===== src/rtl/hz_pkg.sv =====
// Shared types for the hazard scoreboard: pipe entry, stage index,
// forwarding-select encoding and the forwarding-availability rule.
package hz_pkg;

  // Widest register address / stage index the scoreboard carries.
  // These cover NREG <= 64 and DEPTH <= 15.
  localparam int RD_W  = 6;
  localparam int STG_W = 4;

  typedef logic [RD_W-1:0]  reg_t;
  typedef logic [STG_W-1:0] stage_t;

  typedef struct packed {
    logic valid;
    logic we;
    logic ld;
    reg_t rd;
  } entry_t;

  // fwd_sel encoding: 0 reads the register file,
  // k selects the stage-k result bus.
  localparam stage_t FWD_RF = '0;

  function automatic int avail(
    input logic ld,
    input int   alu_lat,
    input int   load_lat
  );
    return ld ? load_lat : alu_lat;
  endfunction

endpackage


===== src/rtl/hz_match.sv =====
// Per-operand priority matcher: youngest valid writer of rs wins.
// Ports: pipe entries, used, rs in; sel (stage or 0) and late out.
module hz_match
  import hz_pkg::*;
#(
  parameter int DEPTH    = 4,
  parameter int ALU_LAT  = 1,
  parameter int LOAD_LAT = 2
) (
  input  entry_t [DEPTH:1] pipe,
  input  logic             used,
  input  reg_t             rs,
  output stage_t           sel,
  output logic             late
);

  // Walk oldest to youngest so the lowest k is the last write.
  always_comb begin
    sel  = FWD_RF;
    late = 1'b0;
    for (int k = DEPTH; k >= 1; k--) begin
      if (pipe[k].valid && pipe[k].we && pipe[k].rd == rs) begin
        sel  = stage_t'(k);
        late = k < avail(pipe[k].ld, ALU_LAT, LOAD_LAT);
      end
    end
    if (!used) begin
      sel  = FWD_RF;
      late = 1'b0;
    end
  end

endmodule


===== src/rtl/hazard_scoreboard.sv =====
// In-order hazard scoreboard: stall/bubble and forwarding selects for ID.
// Ports: clk, rst (async, active low), id_* instruction, flush in;
// stall, bubble, fwd_sel_rs1/rs2 out; stall_cycles when HAZ_STATS_EN.
module hazard_scoreboard
  import hz_pkg::*;
#(
  parameter int NREG     = 32,
  parameter int DEPTH    = 4,
  parameter int ALU_LAT  = 1,
  parameter int LOAD_LAT = 2,
  localparam int AW      = $clog2(NREG),
  localparam int SW      = $clog2(DEPTH + 1)
) (
  input  logic          clk,
  input  logic          rst,
  input  logic          id_valid,
  input  logic          id_rd_we,
  input  logic          id_is_load,
  input  logic [AW-1:0] id_rd,
  input  logic [AW-1:0] id_rs1,
  input  logic [AW-1:0] id_rs2,
  input  logic          id_rs1_used,
  input  logic          id_rs2_used,
  input  logic          flush,
  output logic          stall,
  output logic          bubble,
  output logic [SW-1:0] fwd_sel_rs1,
  output logic [SW-1:0] fwd_sel_rs2
`ifdef HAZ_STATS_EN
  ,
  output logic [31:0]   stall_cycles
`endif
);

  entry_t [DEPTH:1] pipe;
  entry_t           nxt;
  stage_t           sel1;
  stage_t           sel2;
  logic             late1;
  logic             late2;
  logic             hazard;
  logic             fwd_ok;

  hz_match #(
    .DEPTH   (DEPTH),
    .ALU_LAT (ALU_LAT),
    .LOAD_LAT(LOAD_LAT)
  ) u_rs1 (
    .pipe(pipe),
    .used(id_rs1_used),
    .rs  (reg_t'(id_rs1)),
    .sel (sel1),
    .late(late1)
  );

  hz_match #(
    .DEPTH   (DEPTH),
    .ALU_LAT (ALU_LAT),
    .LOAD_LAT(LOAD_LAT)
  ) u_rs2 (
    .pipe(pipe),
    .used(id_rs2_used),
    .rs  (reg_t'(id_rs2)),
    .sel (sel2),
    .late(late2)
  );

  assign hazard = late1 | late2;
  // Flush wins over stall: the squashed instruction needs no operands.
  assign stall  = id_valid & ~flush & hazard;
  assign bubble = id_valid & (flush | hazard);
  assign fwd_ok = id_valid & ~flush & ~hazard;

  assign fwd_sel_rs1 = fwd_ok ? SW'(sel1) : '0;
  assign fwd_sel_rs2 = fwd_ok ? SW'(sel2) : '0;

  // x0 writers never match, so clear we at entry.
  always_comb begin
    nxt = '0;
    if (id_valid && !stall && !flush) begin
      nxt.valid = 1'b1;
      nxt.we    = id_rd_we & (id_rd != '0);
      nxt.ld    = id_is_load;
      nxt.rd    = reg_t'(id_rd);
    end
  end

  // Advances every cycle; a stall releases as the producer ages.
  always_ff @(posedge clk or negedge rst) begin
    if (!rst) begin
      pipe <= '0;
    end else begin
      pipe[1] <= nxt;
      for (int k = 2; k <= DEPTH; k++) begin
        pipe[k] <= pipe[k-1];
      end
    end
  end

`ifdef HAZ_STATS_EN
  always_ff @(posedge clk or negedge rst) begin
    if (!rst) begin
      stall_cycles <= '0;
    end else if (stall && stall_cycles != '1) begin
      stall_cycles <= stall_cycles + 32'd1;
    end
  end
`endif

endmodule


===== config.mk =====
export PLATFORM = ihp-sg13g2
export DESIGN_NAME = hazard_scoreboard
export DESIGN_NICKNAME = d
export VERILOG_FILES = /design/src/rtl/hz_pkg.sv /design/src/rtl/hz_match.sv /design/src/rtl/hazard_scoreboard.sv
export SDC_FILE = /design/constraint.sdc
export NUM_CORES = 1
export LEC_CHECK = 0
export BUFFER_PORTS_ARGS = -buffer_cell sg13g2_buf_2
export CAP_MARGIN = 0
export CORE_MARGIN = 30
export CORE_UTILIZATION = 55
export DETAILED_ROUTE_END_ITERATION = 12
export PLACE_DENSITY = 0.86
export RECOVER_POWER = 100
export SLEW_MARGIN = 15
export SYNTH_ARGS = -nofsm -noshare
export SYNTH_HDL_FRONTEND = slang
export SYNTH_SLANG_ARGS = --single-unit

===== constraint.sdc =====
create_clock -name clk -period 1.4 [get_ports clk]
set_input_delay 0.28 -clock clk [delete_from_list [all_inputs] [get_ports clk]]
set_output_delay 0.28 -clock clk [all_outputs]
set_load 0.01 [all_outputs]

Word level (Yosys, flattened, before mapping)
Cells that the tools add are included.
- bits in registers: 36
- input bits: 23
- output and inout bits: 8
- logic and storage cells: 81
- $lt $le $gt $ge: 4
- equality and inequality tests: 8
- multiplexer cells: 27
- bitwise operators: 9
- reduce and logical (&&, ||, !) cells: 17
- operators by type and width (operator ; count):
    < comparator 3 x 32 -> 1 bit (first input constant) ; 2
    equality test 6 x 5 -> 1 bit ; 8
    two-way mux 3 bit ; 12
    < comparator 2 x 32 -> 1 bit (first input constant) ; 1
    < comparator 4 x 32 -> 1 bit (first input constant) ; 1
    logical AND 1 bit ; 14
    two-way mux 1 bit ; 10
    two-way mux 9 bit ; 1
    two-way mux 2 bit ; 4
    bitwise AND 1 bit ; 5
    nonzero test 5 bit ; 1
    zero test 1 bit ; 2
    NOT 1 bit ; 2
    OR 1 bit ; 2

Depth between registers and ports, before layout
Gate-level depths: netlist of run 1.
- depth after elaboration: 13
- mapped depth: 7
- depth with buffers taken out: 5

Hierarchy
Synthesis of run 1 repeated with hierarchy kept, for this count alone.
- cells, all modules: 149
- area total of the unflattened synthesis: 2946.6 µm²
- by module, submodules not included (module ; instances ; cells each ; area each (µm²) ; sequential area each (µm²)):
    hazard_scoreboard ; 1 ; 55 ; 1803.5 ; 1567.6
    hz_match ; 2 ; 47 ; 571.5 ; 0.0

Least setup slack after synthesis of run 1
No wires, ideal clock.
- kind: input to output
- start point: in id_rs2[4]
- end point: out stall
- data arrival time: 0.951 ns
- data required time: 1.120 ns
- path slack: 0.169 ns
- stages on the path: 6
- buffers on the path: 1
- path through: xor2_1 -> nor4_2 -> and2_1 -> buf_4 -> a22oi_1 -> nor3_1
- cells in the longest elaborated chain, start to end: 9
- elaborated cells between the ends (all ways): 15
- classes of those cells: 4 x eq/ne; 5 x mux; 2 x bitwise; 4 x reduce/logical
- ends and longest elaborated chain (what ; RTL line ; text):
    from (decl) ; hazard_scoreboard.sv:21 ; input logic [AW-1:0] id_rs2,
    equality test 6 x 5 -> 1 bit ; hz_match.sv:22 ; if (pipe[k].valid && pipe[k].we && pipe[k].rd == rs) begin
    logical AND 1 bit ; hz_match.sv:22 ;
    two-way mux 1 bit (3 in series) ; hz_match.sv:22 ;
    two-way mux 1 bit (*) ; hz_match.sv:22 ;
    two-way mux 1 bit (*) ; hz_match.sv:27 ; if (!used) begin
    OR 1 bit (*) ; hazard_scoreboard.sv:68 ; assign hazard = late1 | late2;
    bitwise AND 1 bit (*) ; hazard_scoreboard.sv:70 ; assign stall = id_valid & ~flush & hazard;
    to (decl) ; hazard_scoreboard.sv:25 ; output logic stall,
Every way passes the cells marked *; elsewhere a longest branch is shown, timed or not.

Final worst setup path of run 1
- start point: reg, netlist name pipe[4]
- end point: out fwd_sel_rs1[0]
- cells in the longest elaborated chain, start to end: 8
- elaborated cells between the ends (all ways): 14
- classes of those cells: 2 x eq/ne; 7 x mux; 3 x bitwise; 2 x reduce/logical
- ends and longest elaborated chain (what ; RTL line ; text):
    equality test 6 x 5 -> 1 bit ; hz_match.sv:22 ;
    logical AND 1 bit ; hz_match.sv:22 ;
    two-way mux 1 bit ; hz_match.sv:22 ;
    two-way mux 1 bit ; hz_match.sv:27 ;
    OR 1 bit ; hazard_scoreboard.sv:68 ;
    NOT 1 bit ; hazard_scoreboard.sv:72 ; assign fwd_ok = id_valid & ~flush & ~hazard;
    bitwise AND 1 bit ; hazard_scoreboard.sv:72 ;
    two-way mux 3 bit (*) ; hazard_scoreboard.sv:74 ; assign fwd_sel_rs1 = fwd_ok ? SW'(sel1) : '0;
    to (decl) ; hazard_scoreboard.sv:27 ; output logic [SW-1:0] fwd_sel_rs1,
Marks and branches as above.

==> results of run 1 <==
worst max-delay path: stages (launching register included):
cell	delay [ps]
dfrbpq_2	210
xor2_1	110
nor4_2	200
and2_2	190
buf_1	80
a21o_1	70
a221oi_1	70
buf_2	100
where the power goes:
group	switching (mW)	internal, mW	total (mW)
logic	0.0797	0.0715	0.151
registers	0.0167	1.16	1.17
clock network	0.193	0.132	0.324
total	0.289	1.36	1.65
final cells by class:
| class | instances | area, um^2 |
|---|---|---|
| flip-flops and latches | 29 | 1450 |
| clock inverters | 3 | 16.3 |
| inverters | 2 | 10.9 |
| repair buffers | 64 | 537 |
| multi-input cells | 100 | 1300 |
| clock buffers | 9 | 81.6 |
| fillers | 213 | 1310 |
metrics by stage:
step,util (%),setup TNS [ps]
after floorplan,-,0
after global placement,65.2,-272
after detailed placement,65.2,-493
after CTS,70.2,-629
after global routing,72.1,-1490
final,72.1,-925
cell families after synthesis:
family                    synth area share, %
AOI/OAI and AO/OA                        4.71
DFF                                      53.5
xor gates and xnor gates                 21.9
and+or+nand+nor                          18.4
buffers and inverters                    1.50
repair_timing:
action	in CTS	in global routing
hold endpoints to repair	0	0
endpoints found under the setup margin	8	8
setup buffers	3	8
resized for setup	20	10
pin swaps	21	15
per-layer routing:
| layer | vias to the layer above | global-route usage [%] | wire length [um] |
|---|---|---|---|
| Metal1 | 629 | - | - |
| Metal2 | 551 | 12.4 | 3190 |
| Metal5 | - | 0 | 14 |
| Metal4 | 3 | 0 | 180 |
| Metal3 | 38 | 6.72 | 2230 |
layout by cell type (no fill, tap or decap), drive strengths merged:
master	n
a22oi	2
nor2b	2
nor2	4
a221oi	2
a21oi	3
o21ai	1
and4	2
nand2b	3
buf	73
inv	5
a21o	3
nand4	4
nand2	7
and2	10
nor4	10
nor3	2
nand3	4
xnor2	6
and3	1
xor2	34
dfrbpq	29
final timing paths:
kind / startpoint / end / slack, ps / cells past startpoint
setup / recovery: pipe[4] / fwd_sel_rs1[0] / -160 / 7
hold / removal: id_rd[3] / pipe[3] / 190 / 2
setup reg to reg: pipe[1] / pipe[7] / 120 / 9
hold reg to reg: pipe[26] / pipe[35] / 210 / 0
max in group asynchronous: rst / pipe[27] / 750 / 2
min in group asynchronous: rst / pipe[17] / 350 / 1
==> metrics.md, run 1 <==
| Metric | Value |
|---|---|
| Tcrit/Tclk final | 111% |
| GPL Wtd Cong | roughly 0.51 |
| Overall power | 1.65 mW |
| CTS max path bufs | 2 |
| I/O Buffers | 30 |
| Max-cap viol count | 0 |
| Top-count cell post-synth | xor2_1 |
| Top post-synthesis cells by count | 34 x xor2_1, 29 x dfrbpq_1, 9 x and2_1 |
| Nets | 229 |
| Final WL | 5610 um |
| Final setup fails | 8 |
| CTS tree | built |
| CTS sink cnt | 29 |
| Max reg flops | 29 |
| IO Pins | 31 |
| FF+latch count, synth | 29 |
| Worst-path fanout max | 6 |
| Placed Area | between 3000 and 4000 um^2 |
| Width of the die | between 100 and 150 um |
| Pre-CTS setup slack | -83.8 ps |
| Largest regs | pipe (29) |
| Final setup margin | -159 ps |
| Final instance area | ~3400 um^2 |
| Max-slew violations | 0 |
| Register area share after synthesis | 53.5% |
| Hold Slack | 186 ps |
| CP endpoint kind | output pin |
| Pins over their fanout limit | 0 |
| FP Rows | 18 |
| Fmax | 641 MHz |
| Reported leakage power | between 100 and 150 nW |
| Initial antenna violation count | 0 |
| Ranking of synthesized cells by area | dfrbpq_1 54%, xor2_1 19%, nor4_1 3.3% |
| Initial DRC count | 22 |
| Min Tclk post-route | 1560 ps |
| First-pass GRT wire length | between 7000 and 8000 um |
| Worst-path clk slew | around 50 ps |
| Failing checks | setup timing |
| Worst setup path class | flop to output pin |
| GRT Residual Overflow | 0 |
| Starting Density | 56.4% |
| Worst Tran Pin Value | around 230 ps |
| DRT Pass-1 Iters | 4 |
| Mapped cell area | 2650 um^2 |
| CP required | 1120 ps |
| GRT Total Usage | 4.61% |
| Primary FF master, synth | dfrbpq_1 |
| Crit path arrival time | 1280 ps |
| Status | finished with violations |
| Cell Count, Final, Fillers Out | just over 200 |
| Antenna fix cells | 0 |
| Clk Tree Root Cell | buf_2 |
| Die height | 129 um |
| Clk_skew | 8.51 ps |
| Area leader, netlist | dfrbpq_1 |
| Final Hold Vio Count | 0 |
| Synthesized area per cell | between 15 and 20 um^2 |
| Hold Crit Class | input pin to flop |
| Top-area cell type share of the netlist area | between 50% and 60% |
| Worst Setup Start Kind | flop |
| Hpwl dp | 4260 um |
| Max-Slew Margin vs Limit | 90.9% |
| Syn Nets | about 160 |
| Quantity of hold-fixing buffers added after cts | 0 |
| Pin count of the biggest net entering global routing | 9 |
| Cell Pwr Density | 487 nW/um^2 |
| Post-synth cell types | 23 |
| Vias in the first global route | 1231 |
| Maximum vdd ir drop | around 7900 uV |
| Vias per std cell | between 5 and 6 |
| Core Box Area | about 4700 um^2 |
| H-Tree Depth | 3 |
| Remaining DRCs | 0 |
| Yosys warns | 1 |
| Die area | between 15000 and 20000 um^2 |
| Clock Latency Late Sink | approximately 240 ps |
| # Taps | 0 |
| Top reg by flops | pipe |
| Layout cell share with drive strength beyond 1 | 34.3% |
| Cells after Synth | 133 |
| Post-Place Cells | approximately 180 |
| RSZ-0062 raised after global routing | true |
| Avg WL per Cell | 27.1 um |
| Layout area overhead | 27.8% |
| Via count | 1221 |
| CTS Buf Count | 9 |
| Post-route ant nets | 0 |
Note: power is estimated with default switching activity, not from simulation.
==> run 2: changes to the inputs <==
==> constraint.sdc (replaced) <==
create_clock -name clk -period 1.4 [get_ports clk]
set_input_delay 0.28 -clock clk [delete_from_list [all_inputs] [get_ports clk]]
set_output_delay 0.28 -clock clk [all_outputs]
set_load 0.05 [all_outputs]
==> run 2 against run 1 <==
Against the previous run:
- the flow still finishes with violations (setup timing)
- sequential power hardly changed
- non-clock buffer count is 2 lower
- maximum frequency is 5.1% lower
- routed wire length is 3.2% higher
- highest routed layer is now Metal4
==> metrics.md, run 2 (synthesized netlist as in run 1, its figures left out) <==
| Metric | Value |
|---|---|
| CP required | 1120 ps (about the same) |
| Max-Slew Margin vs Limit | 90.4% (-0.50 points) |
| Clock Latency Late Sink | 230 ps (about the same) |
| GRT Total Usage | 4.51% (-0.093 points) |
| Largest regs | pipe (29) |
| Worst-path clk slew | 60 ps (about the same) |
| Cell Chain, Critical Path | xor2_1 > nor4_2 > nand3_1 > nand2b_1 > a221oi_1 > buf_4 |
| Starting Density | 56.4% (unchanged) |
| Worst Setup Start Kind | flop |
| Width of the die | 129 um (unchanged) |
| Layout cell share with drive strength beyond 1 | 33.2% (-1.1 points) |
| Vias in the first global route | 1164 (-5.4%) |
| Clk Tree Root Cell | buf_2 |
| Sum of negative setup slack | -1270 ps (-342 ps) |
| Commonest non-fill, non-tap cell in the layout | xor2_1 |
| GRT Residual Overflow | 0 (unchanged) |
| Clk_skew | 13.0 ps (+4.52 ps) |
| Pin count of the biggest net entering global routing | 9 (unchanged) |
| CTS tree | built |
| IO Pins | 31 (unchanged) |
| Max stage delay on crit path | 220 ps (about the same) |
| Flop pwr share | 71.2% (about the same) |
| Comb pwr share | 9.5% (+0.3 points) |
| Final WL | 5790 um (+3.2%) |
| Slowest library cell on the worst path | dfrbpq_1 |
| DRT Pass-1 Iters | 4 (unchanged) |
| Layout area overhead | 30.5% |
| Via count | 1253 (+2.6%) |
| Crit path from | pipe[20] |
| Max-slew violations | 0 (unchanged) |
| I/O Buffers | 30 (unchanged) |
| Die area | 16800 um^2 (unchanged) |
| Crit path arrival time | 1360 ps (+80 ps) |
| Tcrit/Tclk final | 117% (+6.0 points) |
| Post-route ant nets | 0 (unchanged) |
| CP endpoint kind | output pin |
| # Taps | 0 (unchanged) |
| Internal cell power | 1.36 mW (about the same) |
| Pins over their fanout limit | 0 (unchanged) |
| Nets | 227 (-0.87%) |
| Worst Tran Pin Value | 242 ps (+12.5 ps) |
| Clk pwr share | 19.3% (-0.4 points) |
| Hpwl dp | 4210 um (-1.2%) |
| Initial antenna violation count | 0 (unchanged) |
| Fmax | 609 MHz (-5.1%) |
| H-Tree Depth | 3 (unchanged) |
| Avg WL per Cell | 28.2 um (+4.2%) |
| Top reg by flops | pipe |
| Hold Crit Class | input pin to flop |
| Remaining DRCs | 0 (unchanged) |
| Worst-path fanout max | 3 (-3) |
| P_sw | 286 uW (-0.90%) |
| CTS Buf Count | 9 (unchanged) |
| Sw Share | 17.4% (-0.12 points) |
| Area of the multi-input gates | 1300 um^2 (+0.42%) |
| Core Box Area | 4700 um^2 (unchanged) |
| Final setup fails | 8 (unchanged) |
| Failing checks | setup timing |
| Die height | 129 um (unchanged) |
| Status | finished with violations |
| RSZ-0062 raised after global routing | true |
| Maximum vdd ir drop | 3500 uV (-55%) |
| Max reg flops | 29 (unchanged) |
| Reported leakage power | 104 nW (+1.0%) |
| FP Rows | 18 (unchanged) |
| Start of the worst register-to-register path | pipe[4] |
| CTS sink cnt | 29 (unchanged) |
| GPL Wtd Cong | 0.516 (+0.64%) |
| Min Tclk post-route | 1640 ps (+83.8 ps) |
| Register area | 1440 um^2 (-0.50%) |
| Worst setup path class | flop to output pin |
| Layout filler cell count | 191 (-10%) |
| Commonest cells after routing, fill and taps aside | 34 x xor2_1, 32 x buf_2, 30 x buf_1, 19 x dfrbpq_1, 10 x dfrbpq_2 |
| Pre-CTS setup slack | -154 ps (-70.2 ps) |
| Cell Pwr Density | 475 nW/um^2 (-2.3%) |
| CTS max path bufs | 2 (unchanged) |
| Hold Startpoint | id_is_load |
| Final Hold Vio Count | 0 (unchanged) |
| Vias per std cell | 6.11 (+3.6%) |
| Max-cap viol count | 0 (unchanged) |
| Final setup margin | -243 ps (-83.8 ps) |
| Initial DRC count | 116 (+430%) |
| First-pass GRT wire length | 7880 um (-1.3%) |
| Antenna fix cells | 0 (unchanged) |
## run 2: worst max-delay path, delay by kind of cell, from the launching register on
family,cells,cell delay [ps]
buffers and inverters,1,190
DFF,1,220
xor gates and xnor gates,1,130
AOI/OAI and AO/OA,1,200
and+or+nand+nor,3,390
## run 2: area by class of cell
class,count,area share (%)
Inverter,2,0.314
Clock buffer,9,2.36
Sequential cell,29,41.5
Clock inverter,3,0.471
Timing Repair Buffer,62,17.7
Multi-Input combinational cell,100,37.7
## run 2: worst paths after layout
check                            endpoint  slack (ps)  cells after the start
setup / recovery           fwd_sel_rs1[0]        -240                      6
hold / removal                    pipe[6]         200                      2
setup reg to reg                  pipe[7]         190                      8
hold reg to reg                  pipe[17]         210                      0
max in group asynchronous        pipe[13]         740                      2
min in group asynchronous        pipe[10]         350                      1
## run 2: routing by layer
| layer | track usage [%] | up-vias | wire length, um |
|---|---|---|---|
| Metal5 | 0 | - | 0 |
| Metal2 | 12.5 | 558 | 3280 |
| Metal4 | 0 | 0 | 368 |
| Metal1 | - | 630 | - |
| Metal3 | 6.31 | 65 | 2140 |
## run 2: through the flow
stage	utilization, %	instance area [um^2]	hold slack (ps)	total power [mW]	std cells
global route	73.6	3460	176	1.69	205
floorplan	-	2690	192	1.25	133
finish	73.6	3460	204	1.65	205
CTS	72.3	3400	188	1.64	200
detailed placement	66.4	3120	197	1.32	185
global placement	66.4	3120	193	1.31	185
## run 2: timing repair
item | 4_1_cts | 5_1_grt
endpoints found under the setup margin | 8 | 8
gates resized for setup | 28 | 6
hold buffers | 0 | 0
setup buffers | 3 | 5
pin swaps | 16 | 13
## run 2: power groups by stage
stage | sequential (mW) | combinational [mW] | clock [mW]
3_5_place_dp | 1.18 | 0.138 | 0
6_report | 1.17 | 0.156 | 0.318
5_1_grt | 1.17 | 0.167 | 0.354
4_1_cts | 1.17 | 0.149 | 0.316
2_1_floorplan | 1.18 | 0.0668 | 0
3_3_place_gp | 1.18 | 0.134 | 0
==> run 3: changes to the inputs <==
--- a/config.mk
+++ b/config.mk
@@ -7,10 +7,13 @@
 export LEC_CHECK = 0
 export BUFFER_PORTS_ARGS = -buffer_cell sg13g2_buf_2
 export CAP_MARGIN = 0
+export CELL_PAD_IN_SITES_DETAIL_PLACEMENT = 1
+export CELL_PAD_IN_SITES_GLOBAL_PLACEMENT = 1
+export CORE_ASPECT_RATIO = 1.4
 export CORE_MARGIN = 30
-export CORE_UTILIZATION = 55
+export CORE_UTILIZATION = 40
 export DETAILED_ROUTE_END_ITERATION = 12
-export PLACE_DENSITY = 0.86
+export PLACE_DENSITY = 0.81
 export RECOVER_POWER = 100
 export SLEW_MARGIN = 15
 export SYNTH_ARGS = -nofsm -noshare
==> constraint.sdc (replaced) <==
create_clock -name clk -period 1.5 [get_ports clk]
set_input_delay 0.3 -clock clk [delete_from_list [all_inputs] [get_ports clk]]
set_output_delay 0.3 -clock clk [all_outputs]
set_load 0.05 [all_outputs]
==> run 3 against run 2 <==
Against the previous run:
- the flow still finishes with violations (setup timing)
- design area rose by 1.4%
- critical path depth rose by 2
- non-clock buffer count rose by 4
- via count fell by 2.8%
- cell count rose by 2.0%
- clock skew fell by 9.6 ps
- largest power group unchanged
- first-iteration DRC count fell by 53%
- critical path type unchanged
- count of clock-buffer cells in the layout did not move
==> metrics.md, run 3 (synthesized netlist as in run 1, its figures left out) <==
| Metric | Value |
|---|---|
| Status | finished with violations |
| Failing checks | setup timing |
| Final setup fails | 8 (unchanged) |
| # Taps | 0 (unchanged) |
| Comb pwr share | 8.7% (-0.8 points) |
| GPL Wtd Cong | 0.496 (-3.9%) |
| FP Rows | 25 (+7) |
| Worst setup path class | flop to output pin |
| RSZ-0062 raised after global routing | true |
| IO Pins | 31 (unchanged) |
| Initial antenna violation count | 0 (unchanged) |
| Final Hold Vio Count | 0 (unchanged) |
| Commonest cells after routing, fill and taps aside | 34 x xor2_1, 33 x buf_1, 26 x dfrbpq_1, 22 x buf_2, 14 x buf_4 |
| Layout area overhead | 32.3% |
| Width of the die | 129 um (-0.48%) |
| Fmax | 602 MHz |
| Nets | 231 (+1.8%) |
| Reported leakage power | 184 nW (+77%) |
| Largest regs | pipe (29) |
| Start of the worst register-to-register path | pipe[4] |
| Post-Place Cells | 189 (+2.2%) |
| Flop pwr share | 66.2% (-5.0 points) |
| Final WL | 6350 um (+9.8%) |
| Hold Startpoint | pipe[25] |
| Hold Crit Class | flop to flop |
| Antenna fix cells | 0 (unchanged) |
| Die height | 156 um (+21%) |
| Sum of negative setup slack | -937 ps (+330 ps) |
| Die area | 20200 um^2 (+20%) |
| Initial DRC count | 54 (-53%) |
| P_sw | 282 uW (-1.6%) |
| Max reg flops | 29 (unchanged) |
| Top reg by flops | pipe |
| GRT Residual Overflow | 0 (unchanged) |
| I/O Buffers | 30 (unchanged) |
| Reg-to-reg slack, setup | 210 ps (+20 ps) |
| Tcrit/Tclk final | 111% |
| Layout cell share with drive strength beyond 1 | 28.2% (-4.9 points) |
| CTS max path bufs | 2 (unchanged) |
| Clk pwr share | 25.1% (+5.8 points) |
| Final setup margin | -160 ps (+83.1 ps) |
| Remaining DRCs | 0 (unchanged) |
| DRT Pass-1 Iters | 4 (unchanged) |
| Hold Path Depth | 0 (-2) |
| Reg2reg path depth | 8 (unchanged) |
| Clk_skew | 3.47 ps (-9.57 ps) |
| Commonest non-fill, non-tap cell in the layout | xor2_1 |
| CTS tree | built |
| CP endpoint kind | output pin |
| Internal cell power | 1.37 mW (+0.78%) |
| Cell Pwr Density | 471 nW/um^2 (-0.98%) |
| Clock Latency Late Sink | 220 ps (about the same) |
| Worst Setup Start Kind | flop |
| First-pass GRT wire length | 9270 um (+18%) |
| Clk Tree Root Cell | buf_4 |
| CP required | 1200 ps (+80 ps) |
| Starting Density | 41.2% (-15 points) |
| GRT Total Usage | 4.41% (-0.10 points) |
| Max-cap viol count | 0 (unchanged) |
| Post-route ant nets | 0 (unchanged) |
| Hold Path End | pipe[34] |
| CTS Buf Count | 9 (unchanged) |
| Via count | 1218 (-2.8%) |
| Core Box Area | 6440 um^2 (+37%) |
| Sw Share | 17.0% (-0.35 points) |
| Vias per std cell | 5.83 (-4.7%) |
| Hpwl dp | 4880 um (+16%) |
| Quantity of hold-fixing buffers added after cts | 0 (unchanged) |
| Pins over their fanout limit | 0 (unchanged) |
| Worst-path fanout max | 5 (+2) |
| Pre-CTS setup slack | -118 ps (+35.6 ps) |
| Crit path arrival time | 1360 ps (about the same) |
| Max-Slew Margin vs Limit | 91.5% (+1.2 points) |
| Placed Area | 3120 um^2 (about the same) |
| H-Tree Depth | 3 (unchanged) |
| Avg WL per Cell | 30.4 um (+7.7%) |
| Cell Count, Final, Fillers Out | 209 (+2.0%) |
| Worst Tran Pin Value | 212 ps (-29.7 ps) |
| Min Tclk post-route | 1660 ps |
| Post-Route Utilization | 54.5% (-19 points) |
| Final instance area | 3510 um^2 (+1.4%) |
| Vias in the first global route | 1282 (+10%) |
| Maximum vdd ir drop | 2680 uV (-23%) |
| Max-slew violations | 0 (unchanged) |
| Reg-to-Reg End | pipe[7] |
| Worst-path clk slew | 40 ps (-20 ps) |
| Pin count of the biggest net entering global routing | 9 (unchanged) |
| CTS sink cnt | 29 (unchanged) |
==> run 3: cell count changes in the layout (fill, tap and decap cells not counted), sizes merged <==
cell / delta
buf: +4
==> run 3: power groups by stage <==
stage,combinational (mW),clock [mW],sequential [mW]
2_1_floorplan,0.0622,0,1.10
5_1_grt,0.156,0.455,1.10
3_3_place_gp,0.126,0,1.10
3_5_place_dp,0.133,0,1.10
6_report,0.144,0.414,1.09
4_1_cts,0.142,0.420,1.09
==> run 3: critical path, cell delays in order, from the launching register on <==
cell,delay [ps]
dfrbpq_2,200
xor2_1,130
nor4_2,210
and2_2,190
buf_1,110
buf_2,90
a21oi_2,30
and4_1,100
buf_8,90
==> run 3: how the worst max path moves through the flow <==
stage                     startpoint             end  slack (ps)  cells after the start
after floorplan            id_rs1[4]  fwd_sel_rs1[0]         -80                      5
after global placement     id_rs1[4]  fwd_sel_rs1[1]         -80                      8
after detailed placement   id_rs2[1]  fwd_sel_rs2[2]        -120                      7
after CTS                    pipe[4]          bubble        -110                      6
after global routing         pipe[4]  fwd_sel_rs1[1]        -240                      8
final                        pipe[4]  fwd_sel_rs1[1]        -160                      8
==> run 3: what timing repair did <==
| action | 4_1_cts | 5_1_grt |
|---|---|---|
| setup buffers | 4 | 4 |
| endpoints found under the setup margin | 8 | 8 |
| endpoints found under the hold margin | 0 | 0 |
| pin swaps | 13 | 10 |
| resized for setup | 25 | 9 |
==> run 3: cell type report <==
type / count / area [um^2]
clock inverters: 3 / 16.3
repair buffers: 66 / 653
multi-input cells: 100 / 1270
flip-flops and latches: 29 / 1430
inverters: 2 / 10.9
clock buffers: 9 / 131
fillers: 421 / 2930
==> run 3: per-layer routing <==
layer	GRT usage (%)	vias to the layer above	wire length, um
Metal1	-	632	-
Metal2	13.0	564	4090
Metal3	5.49	22	2140
Metal4	0	0	121
Metal5	0	-	0
==> run 3: metrics by stage <==
stage	total power [mW]	hold WS [ps]
after floorplan	1.16	192
after detailed placement	1.24	196
after global placement	1.23	194
after CTS	1.66	208
final	1.65	206
after global routing	1.71	208
